===== config.mk =====
export PLATFORM = ihp-sg13g2
export DESIGN_NAME = alu_dsub16_seq
export DESIGN_NICKNAME = d
export VERILOG_FILES = /design/src/rtl/alu_dsub16_seq.sv
export SDC_FILE = /design/constraint.sdc
export NUM_CORES = 1
export LEC_CHECK = 0
export BUFFER_PORTS_ARGS = -buffer_cell sg13g2_buf_2
export CORE_AREA = 18 18 120 123
export CTS_CLUSTER_DIAMETER = 200
export CTS_CLUSTER_SIZE = 5
export DETAILED_ROUTE_END_ITERATION = 8
export DIE_AREA = 0 0 138 141
export PLACE_DENSITY = 0.88
export REMOVE_ABC_BUFFERS = 1
export SLEW_MARGIN = 0
export SYNTH_ARGS = -nofsm -noshare
export SYNTH_HDL_FRONTEND = slang
export SYNTH_SLANG_ARGS = --single-unit
export TNS_END_PERCENT = 10

===== constraint.sdc =====
create_clock -name clk -period 1.8 [get_ports clk]
set_input_delay 0.09 -clock clk [delete_from_list [all_inputs] [get_ports clk]]
set_output_delay 0.09 -clock clk [all_outputs]
set_load 0.03 [all_outputs]

===== src/rtl/alu_dsub16_seq.sv =====
// alu_dsub16_seq
//   Two-pass 16-bit subtract sequencer driving an external combinational
//   8-bit subtractor (sub8b). The low byte goes first; its borrow-out feeds
//   the high-byte pass. Result and flags update together at the end of the
//   high pass and hold until the next operation completes.
//
// Ports
//   clk, rst        clock, asynchronous active-high reset
//   iStart          request, sampled only in IDLE
//   iMinu, iSubt    16-bit operands, captured on accept
//   iBorrow         initial borrow-in, captured on accept
//   oJ, oK, oB      operand bytes and borrow-in (oB[0]) to sub8b
//   iD, iBC         difference byte and borrow chain from sub8b
//   oResult         16-bit difference
//   oCY/oZ/oS/oV    borrow-out, zero, sign, signed overflow
//   oBusy, oDone    handshake: busy in LO/HI/DONE, one-cycle done pulse
module alu_dsub16_seq #(
   parameter int unsigned DATASIZE = 8
) (
   input  logic                    clk,
   input  logic                    rst,
   input  logic                    iStart,
   input  logic [2*DATASIZE-1:0]   iMinu,
   input  logic [2*DATASIZE-1:0]   iSubt,
   input  logic                    iBorrow,
   output logic [DATASIZE-1:0]     oJ,
   output logic [DATASIZE-1:0]     oK,
   output logic [DATASIZE-1:0]     oB,
   input  logic [DATASIZE-1:0]     iD,
   input  logic [DATASIZE-1:0]     iBC,
   output logic [2*DATASIZE-1:0]   oResult,
   output logic                    oCY,
   output logic                    oZ,
   output logic                    oS,
   output logic                    oV,
   output logic                    oBusy,
   output logic                    oDone
);

   localparam int unsigned W = 2 * DATASIZE;

   typedef enum logic [1:0] {
      IDLE,
      LO,
      HI,
      DONE
   } state_t;

   state_t                state;
   logic [W-1:0]          minu;
   logic [W-1:0]          subt;
   logic [DATASIZE-1:0]   res_lo;
   logic                  bsave;

   // Only the top bit of the borrow chain is the pass borrow-out.
   logic unused_bc;
   assign unused_bc = ^iBC[DATASIZE-2:0];

   // The sub8b drive (oJ/oK/oB) is registered one edge ahead: it is loaded
   // on the edge that enters LO or HI, so it is valid for that whole state.
   always_ff @(posedge clk or posedge rst) begin
      if (rst) begin
         state   <= IDLE;
         minu    <= '0;
         subt    <= '0;
         res_lo  <= '0;
         bsave   <= 1'b0;
         oJ      <= '0;
         oK      <= '0;
         oB      <= '0;
         oResult <= '0;
         oCY     <= 1'b0;
         oZ      <= 1'b0;
         oS      <= 1'b0;
         oV      <= 1'b0;
         oBusy   <= 1'b0;
         oDone   <= 1'b0;
      end else begin
         case (state)
            IDLE: begin
               oDone <= 1'b0;
               if (iStart) begin
                  minu  <= iMinu;
                  subt  <= iSubt;
                  oJ    <= iMinu[DATASIZE-1:0];
                  oK    <= iSubt[DATASIZE-1:0];
                  oB    <= {{(DATASIZE-1){1'b0}}, iBorrow};
                  oBusy <= 1'b1;
                  state <= LO;
               end
            end
            LO: begin
               res_lo <= iD;
               bsave  <= iBC[DATASIZE-1];
               oJ     <= minu[W-1:DATASIZE];
               oK     <= subt[W-1:DATASIZE];
               oB     <= {{(DATASIZE-1){1'b0}}, iBC[DATASIZE-1]};
               state  <= HI;
            end
            HI: begin
               oResult <= {iD, res_lo};
               oCY     <= iBC[DATASIZE-1];
               oZ      <= ~|{iD, res_lo};
               oS      <= iD[DATASIZE-1];
               oV      <= (minu[W-1] ^ subt[W-1]) & (minu[W-1] ^ iD[DATASIZE-1]);
               oJ      <= '0;
               oK      <= '0;
               oB      <= '0;
               oDone   <= 1'b1;
               state   <= DONE;
            end
            DONE: begin
               oDone <= 1'b0;
               oBusy <= 1'b0;
               state <= IDLE;
            end
            default: begin
               state <= IDLE;
            end
         endcase
      end
   end

endmodule

==> results of run 1 <==
-- Yosys cell counts, drive strengths merged --
| library cell | number |
|---|---|
| a21o | 15 |
| a21oi | 16 |
| a22oi | 3 |
| buf | 22 |
| dfrbpq | 64 |
| inv | 8 |
| mux2 | 48 |
| nand2 | 17 |
| nand2b | 2 |
| nand3b | 15 |
| nand4 | 1 |
| nor2 | 1 |
| nor2b | 1 |
| nor3 | 2 |
| nor4 | 4 |
| o21ai | 4 |
| tielo | 1 |
-- metal layers --
layer | part of all wire, % | vias up | routed length (microns) | GRT usage, %
Metal5 | 0 | - | 0 | 0
Metal4 | 0.82 | 0 | 84 | 0
Metal3 | 45 | 25 | 4640 | 12.0
Metal2 | 54 | 976 | 5480 | 19.0
Metal1 | - | 1102 | - | -
-- cell type report --
cell class | instances | area share [%]
clock buffer | 17 | 5.83
timing repair buffer | 139 | 20.8
inverter | 8 | 0.648
multi-input combinational | 129 | 25.4
sequential | 64 | 46.7
tie | 7 | 0.756
-- kinds of logic (layout without fill, tap and decap cells) --
family | Yosys count | in the layout | synth area share [%]
flip-flops | 64 | 64 | 61.5
multiplexers | 48 | 48 | 17.1
AND/OR/NAND/NOR | 43 | 43 | 8.39
AO/OA/AOI/OAI | 38 | 38 | 7.93
buffers and inverters | 30 | 164 | 5.01
other | 1 | 7 | 0.142
-- power by group through the flow --
stage / Clock, mW / Sequential, mW / Combinational [mW]
after floorplan: 0 / 3.47 / 0.870
final: 1.04 / 3.12 / 1.84
after global routing: 1.13 / 3.18 / 1.98
after detailed placement: 0 / 3.14 / 1.82
after CTS: 1.06 / 3.13 / 1.85
after global placement: 0 / 3.12 / 1.76
-- stage by stage --
stage               area, sq um  power [mW]  hold slack [ns]  std cells
floorplan                  4930        4.34            0.219        208
global route               6720        6.30          0.00674        364
CTS                        6720        6.04           0.0175        364
global placement           5900        4.88            0.274        321
detailed placement         5900        4.96            0.277        321
finish                     6720        6.00           0.0292        364
-- state kept, by name (all words and copies together), names as in the netlist --
name	cells
res_lo	8
oV	1
oZ	1
oJ	8
oDone	1
oBusy	1
oResult	16
state	2
minu	8
oK	8
oB	1
subt	8
oCY	1
-- path summary, 6_finish.rpt --
kind,end,start,cells past startpoint,slack (ns)
worst max-delay path,oResult[14]$_DFFE_PP0P_,state[1]$_DFFE_PP0P_,4,0.61
worst min-delay path,oB[0]$_DFFE_PP0P_,iBorrow,4,0.03
worst max register to register,oResult[14]$_DFFE_PP0P_,state[1]$_DFFE_PP0P_,4,0.61
worst min register to register,oZ$_DFFE_PP0P_,oZ$_DFFE_PP0P_,2,0.28
max in group asynchronous,oK[1]$_DFFE_PP0P_,rst,4,1.16
min in group asynchronous,oB[0]$_DFFE_PP0P_,rst,2,0.08
-- critical path, stage by stage, from the launching register on --
cell and delay [ns]:
dfrbpq_1 0.25, buf_1 0.19, nand2b_1 0.24, buf_1 0.22
mux2_1 0.17
==> flow_summary.json, run 1 <==
{
  "n_fill_cell": 481,
  "p_comb_share_pct": 30.6,
  "ant_nets": 0,
  "grt_pass1_wl_mm": 15.9,
  "io_pins": 98,
  "cts_tree": "built",
  "p_per_area_mw_per_mm2": 893,
  "yosysWarningCount": 1,
  "max_freq_ghz": 0.837,
  "antenna_found_initial": 0,
  "portBuffers": 83,
  "crit_type": "reg2reg",
  "clock_power_share_pct": 17.3,
  "fin_util_pct": 64.7,
  "final_nets": 418,
  "final_cell_mix": "buf_2, dfrbpq_1, mux2_1, buf_1, dlygate4sd3_1",
  "via_per_inst": 5.78,
  "syn_area_sq_mm": 0.00510,
  "end_kind": "flip-flop",
  "seq_area_sq_mm": 0.00314,
  "cts_setup_buffers": 0,
  "grt_usage_pct": 7.50,
  "diodes": 0,
  "ys_ff_latch": 64,
  "p_leak_nw": 285,
  "preCtsSetupSlack_ns": 0.629,
  "tns_ns": 0,
  "cp_max_fo": 8,
  "dieArea_sq_mm": 0.0195,
  "place.gp.congestion": 0.554,
  "multi_input_area_sq_mm": 0.00170,
  "h-tree-depth": 4,
  "die_w_microns": 138,
  "slew_headroom_pct": 86.9,
  "synth_seq_area_share_pct": 61.5,
  "final_common_cell": "buf_2",
  "post-route-period-util_pct": 66.4,
  "gr-total-overflow": 0,
  "hpwl_mm": 7.65,
  "seqPwrFrac_pct": 52.0,
  "n_tap_cell": 0,
  "violations": "max-fanout violations",
  "setup_slack_ns": 0.606,
  "p_int_mw": 4.43,
  "fp.dieH_microns": 141,
  "status": "complete, but fails checks",
  "cts_resized": 0,
  "drive_above_1_share_pct": 27.7,
  "arrival_ns": 1.40,
  "setup_viol": 0,
  "avgSynthCellArea_sq_um": 22.8,
  "drc": 0,
  "period_needed_ns": 1.19,
  "hp-class": "in2reg",
  "worst_pin_slew_ns": 0.329,
  "drv_cap": 0,
  "drt_wl_total_mm": 10.2,
  "drt-wirelength-per-cell_microns": 28.0,
  "switching_share_pct": 26.1,
  "drv_slew": 0,
  "grt_start_max_net_pins": 17,
  "synthTopCellsByArea": "dfrbpq_1, mux2_1, a21o_1",
  "drv_fanout": 1,
  "first_iter_violations": 147,
  "skew_ns": 0.00264,
  "hold_viol": 0,
  "ir_drop_mv": 7.45,
  "synth.top_cell.area_share_pct": 61.5,
  "synth_cell_types": 21,
  "cts_hold_buf": 26,
  "required_ns": 2.01,
  "root_buffer": "buf_4",
  "rsz0062_at_grt": "no",
  "clock_latency_ns": 0.33,
  "vias": 2103,
  "drt-pass1-iter-count": 4,
  "startpoint_type": "flip-flop",
  "cts_buffer_depth": 2,
  "cts_buffers": 17,
  "cts_sinks": 64,
  "clk_pin_slew_worst_paths_ns": 0.03,
  "yosysTopAreaCell": "dfrbpq_1",
  "p_sw_mw": 1.57,
  "row_count": 27,
  "core-area_sq_mm": 0.0104,
  "initial_utilization_pct": 49.1,
  "area_growth_pct": 31.7,
  "grt_pass1_vias": 2308,
  "synthCells": 224
}
No activity file was read; power rests on OpenSTA's default activity.
==> run 2: changes to the inputs <==
- clock period: 1.8 -> 1.2 ns (I/O delays scaled with it)
==> run 2 against run 1 <==
  * The flow still finishes with violations (max-fanout violations)
  * Worst setup slack got worse by 0.46 ns
  * Design area is 2.7% higher
  * Die area did not move
  * Final cell count grew 3.3%
  * Critical path depth up 2
  * Total power increased by 52%
  * Clock power grew 49%
  * Count of clock-buffer cells in the layout is the same
  * Clock skew decreased by 0.0013 ns
  * First-iteration DRC count fell by 27%
  * Sequential share of layout area shrank 1.2 points
  * Critical path type is now in2reg
  * Largest cell class unchanged
==> flow_summary.json, run 2 (synthesis gave the netlist of run 1 again) <==
{
  "hold_viol": 0,
  "area_growth_pct": 35.3,
  "finish.cell_count_without_fillers": 376,
  "largest_reg_flops": 16,
  "hp-class": "in2reg",
  "vias": 2151,
  "p_int_mw": 6.70,
  "worst_pin_slew_ns": 0.226,
  "final_nets": 430,
  "core-area_sq_mm": 0.0104,
  "seqPwrFrac_pct": 51.6,
  "arrival_ns": 1.26,
  "final_common_cell": "buf_2",
  "cp_cell_sequence": "dlygate4sd3_1, buf_2, inv_1, nor3_2, buf_1, mux2_1",
  "grt_start_max_net_pins": 17,
  "drc": 0,
  "largest_register": "oResult",
  "cts_buffer_depth": 2,
  "grt_pass1_wl_mm": 16.7,
  "post_dp_cell_area_sq_mm": 0.00596,
  "final_cell_mix": "buf_2, dfrbpq_1, mux2_1, dlygate4sd3_1, buf_1",
  "violations": "max-fanout violations",
  "drt-wirelength-per-cell_microns": 29.2,
  "place.gp.congestion": 0.554,
  "cts_tree": "built",
  "root_buffer": "buf_4",
  "gr-total-overflow": 0,
  "drv_cap": 0,
  "drive_above_1_share_pct": 27.4,
  "io_pins": 98,
  "clk_pin_slew_worst_paths_ns": 0.03,
  "placedCellCount": 325,
  "holdWs_ns": 0.0123,
  "switching_share_pct": 26.4,
  "die_w_microns": 138,
  "cts_setup_buffers": 0,
  "clock_latency_ns": 0.32,
  "rsz0062_at_grt": "no",
  "cp_max_fo": 7,
  "first_iter_violations": 107,
  "fp.dieH_microns": 141,
  "drv_slew": 0,
  "startpoint_type": "primary input",
  "dieArea_sq_mm": 0.0195,
  "hpwl_mm": 8.10,
  "end_kind": "flip-flop",
  "crit_type": "in2reg",
  "skew_ns": 0.00130,
  "ir_drop_mv": 12.7,
  "ant_nets": 0,
  "drv_fanout": 1,
  "via_per_inst": 5.72,
  "p_leak_nw": 280,
  "p_per_area_mw_per_mm2": 1320,
  "setup_viol": 0,
  "clock_power_share_pct": 17.0,
  "cts_buffers": 17,
  "slew_headroom_pct": 91.0,
  "portBuffers": 83,
  "n_tap_cell": 0,
  "row_count": 27,
  "period_needed_ns": 1.06,
  "final_area_sq_mm": 0.00690,
  "max_freq_ghz": 0.944,
  "diodes": 0,
  "antenna_found_initial": 0,
  "fin_util_pct": 66.5,
  "grt_pass1_vias": 2344,
  "slowest_stage": "dlygate4sd3_1",
  "cts_sinks": 64,
  "critPathMaxStageDelay_ns": 0.37,
  "status": "complete, but fails checks",
  "grt_usage_pct": 7.89,
  "required_ns": 1.40,
  "drt_wl_total_mm": 11.0,
  "post-route-period-util_pct": 88.3,
  "p_sw_mw": 2.40,
  "drt-pass1-iter-count": 4,
  "p_comb_share_pct": 31.3,
  "h-tree-depth": 4,
  "initial_utilization_pct": 49.1
}
## run 2: cell count changes in the layout (fill, tap and decap cells not counted), sizes merged
cell	change
buf	+4
dlygate4sd3	+8
## run 2: final cells by class
type | instances | area, sq um
clock buffer | 17 | 392
fill | 457 | 3480
inverter | 8 | 43.5
multi-input combinational | 129 | 1700
sequential | 64 | 3140
tie | 7 | 50.8
timing repair buffer | 151 | 1580
## run 2: what timing repair did
| item | in CTS | in global routing |
|---|---|---|
| resized for setup | 0 | 0 |
| hold buffers | 32 | 2 |
| hold endpoints to repair | 41 | 2 |
## run 2: stage by stage
stage	setup TNS [ns]	worst slack (ns)	total power [mW]
after floorplan	-15.92	-0.189	6.50
after global placement	0	0.216	7.36
after detailed placement	0	0.194	7.51
after CTS	0	0.161	9.14
after global routing	0	0.0699	9.54
final	0	0.141	9.10
## run 2: path summary, 6_finish.rpt
path | slack [ns] | to | depth (start not counted) | startpoint
max | 0.14 | subt[14]$_DFFE_PP0P_ | 6 | iStart
min reg2reg | 0.29 | oZ$_DFFE_PP0P_ | 2 | oZ$_DFFE_PP0P_
max in group asynchronous | 0.77 | oResult[8]$_DFFE_PP0P_ | 4 | rst
max reg2reg | 0.15 | oJ[6]$_DFFE_PP0P_ | 5 | state[0]$_DFFE_PP0P_
min | 0.01 | oJ[4]$_DFFE_PP0P_ | 4 | iMinu[4]
min in group asynchronous | 0.14 | res_lo[4]$_DFFE_PP0P_ | 3 | rst
## run 2: power groups by stage
stage	Clock, mW	Sequential [mW]	Combinational, mW
after global routing	1.67	4.80	3.08
after CTS	1.58	4.71	2.85
final	1.55	4.70	2.85
after detailed placement	0	4.74	2.77
after global placement	0	4.69	2.67
after floorplan	0	5.20	1.30
## run 2: per-layer routing
layer	track usage, %	wire, microns	vias up	share of wire [%]
Metal1	-	-	1131	-
Metal2	20.6	6040	974	55
Metal3	11.8	4640	46	42
Metal4	0.416	288	0	2.6
Metal5	0	0	-	0
## run 2: critical path: cells and delay by family
family                 cells  cell delay [ns]
muxes                      1             0.22
buffers and inverters      4             0.80
and+or+nand+nor            1             0.17
==> run 3: changes to the inputs <==
- ABC_AREA: default -> 0
- CORE_AREA: 18 18 120 123 -> 18 18 119 122
- CTS_BUF_LIST: default -> sg13g2_buf_8
- DIE_AREA: 0 0 138 141 -> 0 0 137 140
- PLACE_DENSITY: 0.88 -> 0.89
==> run 3 against run 2 <==
  * The flow still finishes with violations (max-fanout violations)
  * Die area fell by 1.4%
  * Non-clock buffer count fell by 33
  * First-iteration DRC count did not move
  * Register-to-register slack improved by 0.06 ns
  * Sequential cell count did not move
  * Count of clock-buffer cells in the layout did not move
  * Sequential share of layout area rose by 3.9 points
  * Combinational power fell by 4%
  * Maximum frequency rose by 6.4%
  * Design area fell by 8.0%
  * Total power fell by 1.1%
  * Critical endpoint is now subt[8]$_DFFE_PP0P_
  * Largest cell class unchanged
==> flow_summary.json, run 3 (synthesis gave the netlist of run 1 again) <==
{
  "final_cell_mix": "buf_2, dfrbpq_1, mux2_1, buf_1",
  "cts_setup_buffers": 0,
  "core-area_sq_mm": 0.0102,
  "drc": 0,
  "startpoint_type": "flip-flop",
  "ant_nets": 0,
  "final_common_cell": "buf_2",
  "cts_buffer_depth": 2,
  "first_iter_violations": 107,
  "post-layout-total-power_mw": 9.00,
  "clock_latency_ns": 0.23,
  "clk_pin_slew_worst_paths_ns": 0.03,
  "r2r_setup_slack_ns": 0.21,
  "cts_sinks": 64,
  "place.gp.congestion": 0.542,
  "min_to": "minu[14]$_DFFE_PP0P_",
  "grt_start_max_net_pins": 17,
  "drv_cap": 0,
  "hold_viol": 0,
  "fp.dieH_microns": 140,
  "cp_cell_sequence": "nor3_2, buf_2, mux2_1",
  "min_delay_path_depth": 2,
  "grt_usage_pct": 7.27,
  "status": "complete, but fails checks",
  "hp-start": "iMinu[14]",
  "largest_register": "oResult",
  "post-route-period-util_pct": 82.9,
  "via_per_inst": 5.74,
  "n_tap_cell": 0,
  "grt_pass1_wl_mm": 15.0,
  "drive_above_1_share_pct": 31.5,
  "period_needed_ns": 0.995,
  "skew_ns": 0.00808,
  "cp_max_fo": 8,
  "r2r_start": "state[1]$_DFFE_PP0P_",
  "drt_wl_total_mm": 9.61,
  "critPathLaunch": "state[1]$_DFFE_PP0P_",
  "timing.critical_path.buf_inv": 1,
  "final_nets": 397,
  "critPathMaxStageDelay_ns": 0.24,
  "drt-wirelength-per-cell_microns": 28.0,
  "slew_headroom_pct": 90.6,
  "slowest_stage": "nor3_2",
  "vias": 1968,
  "arrival_ns": 1.10,
  "io_pins": 98,
  "p_leak_nw": 291,
  "preCtsSetupSlack_ns": 0.206,
  "violations": "max-fanout violations",
  "area_growth_pct": 24.5,
  "cts_resized": 0,
  "end_kind": "flip-flop",
  "required_ns": 1.30,
  "cts_hold_buf": 0,
  "rr_worst_depth": 3,
  "ir_drop_mv": 12.9,
  "initial_utilization_pct": 49.8,
  "hp-class": "in2reg",
  "hpwl_mm": 7.64,
  "h-tree-depth": 4,
  "setup_viol": 0,
  "max_freq_ghz": 1.01,
  "drv_fanout": 1,
  "row_count": 27,
  "critPathTopFamily": "simple AND/OR/NAND/NOR gates",
  "tns_ns": 0,
  "final_area_sq_mm": 0.00635,
  "diodes": 0,
  "p_per_area_mw_per_mm2": 1420,
  "grt_pass1_vias": 2170,
  "gr-total-overflow": 0,
  "drt-pass1-iter-count": 4,
  "post_dp_cell_area_sq_mm": 0.00595,
  "rsz0062_at_grt": "no",
  "largest_reg_flops": 16,
  "drv_slew": 0,
  "crit_type": "reg2reg",
  "antenna_found_initial": 0,
  "worst_pin_slew_ns": 0.237,
  "portBuffers": 83,
  "setup_slack_ns": 0.205,
  "root_buffer": "buf_8",
  "dieArea_sq_mm": 0.0192,
  "die_w_microns": 137,
  "cts_tree": "built",
  "cts_buffers": 17,
  "timing.rr.end": "subt[8]$_DFFE_PP0P_"
}
## run 3: cell count changes in the layout (fill, tap and decap cells not counted), sizes merged
cell,change
buf,+1
dlygate4sd3,-34
## run 3: final cells by class
| type | instances | area (sq um) |
|---|---|---|
| repair buffers | 118 | 1020 |
| inverters | 8 | 43.5 |
| flip-flops and latches | 64 | 3140 |
| multi-input cells | 129 | 1700 |
| fillers | 492 | 3880 |
| tie cells | 7 | 50.8 |
| clock buffers | 17 | 401 |
## run 3: metal layers
layer / wire (microns) / vias up / global-route usage, %
Metal2: 5120 / 891 / 18.1
Metal4: 99 / 0 / 0
Metal1: - / 1062 / -
Metal3: 4390 / 15 / 11.8
Metal5: 0 / - / 0
## run 3: worst max path at each step
stage | end | depth (start not counted)
5_1_grt | oK[5]$_DFFE_PP0P_ | 5
3_5_place_dp | oJ[1]$_DFFE_PP0P_ | 5
6_report | subt[8]$_DFFE_PP0P_ | 3
2_1_floorplan | minu[10]$_DFFE_PP0P_ | 1
3_3_place_gp | oJ[1]$_DFFE_PP0P_ | 5
4_1_cts | subt[8]$_DFFE_PP0P_ | 3
## run 3: worst register-to-register path, delay by kind of cell (launching register included)
kind / cells / stage delay [ns]
buf+inv: 1 / 0.21
flops: 1 / 0.23
mux: 1 / 0.19
simple gates: 1 / 0.24
## run 3: per-stage QoR
stage          cells  util, %  hold WS (ns)
6_report         343     62.1        0.0253
5_1_grt          343     62.1       0.00154
4_1_cts          343     62.1        0.0130
3_5_place_dp     326     58.1         0.249
3_3_place_gp     326     58.1         0.248
2_1_floorplan    208        -         0.189
## run 3: power by group
part | switching, mW | internal [mW]
registers | 0.386 | 4.29
logic | 1.39 | 1.35
clock network | 0.560 | 1.03
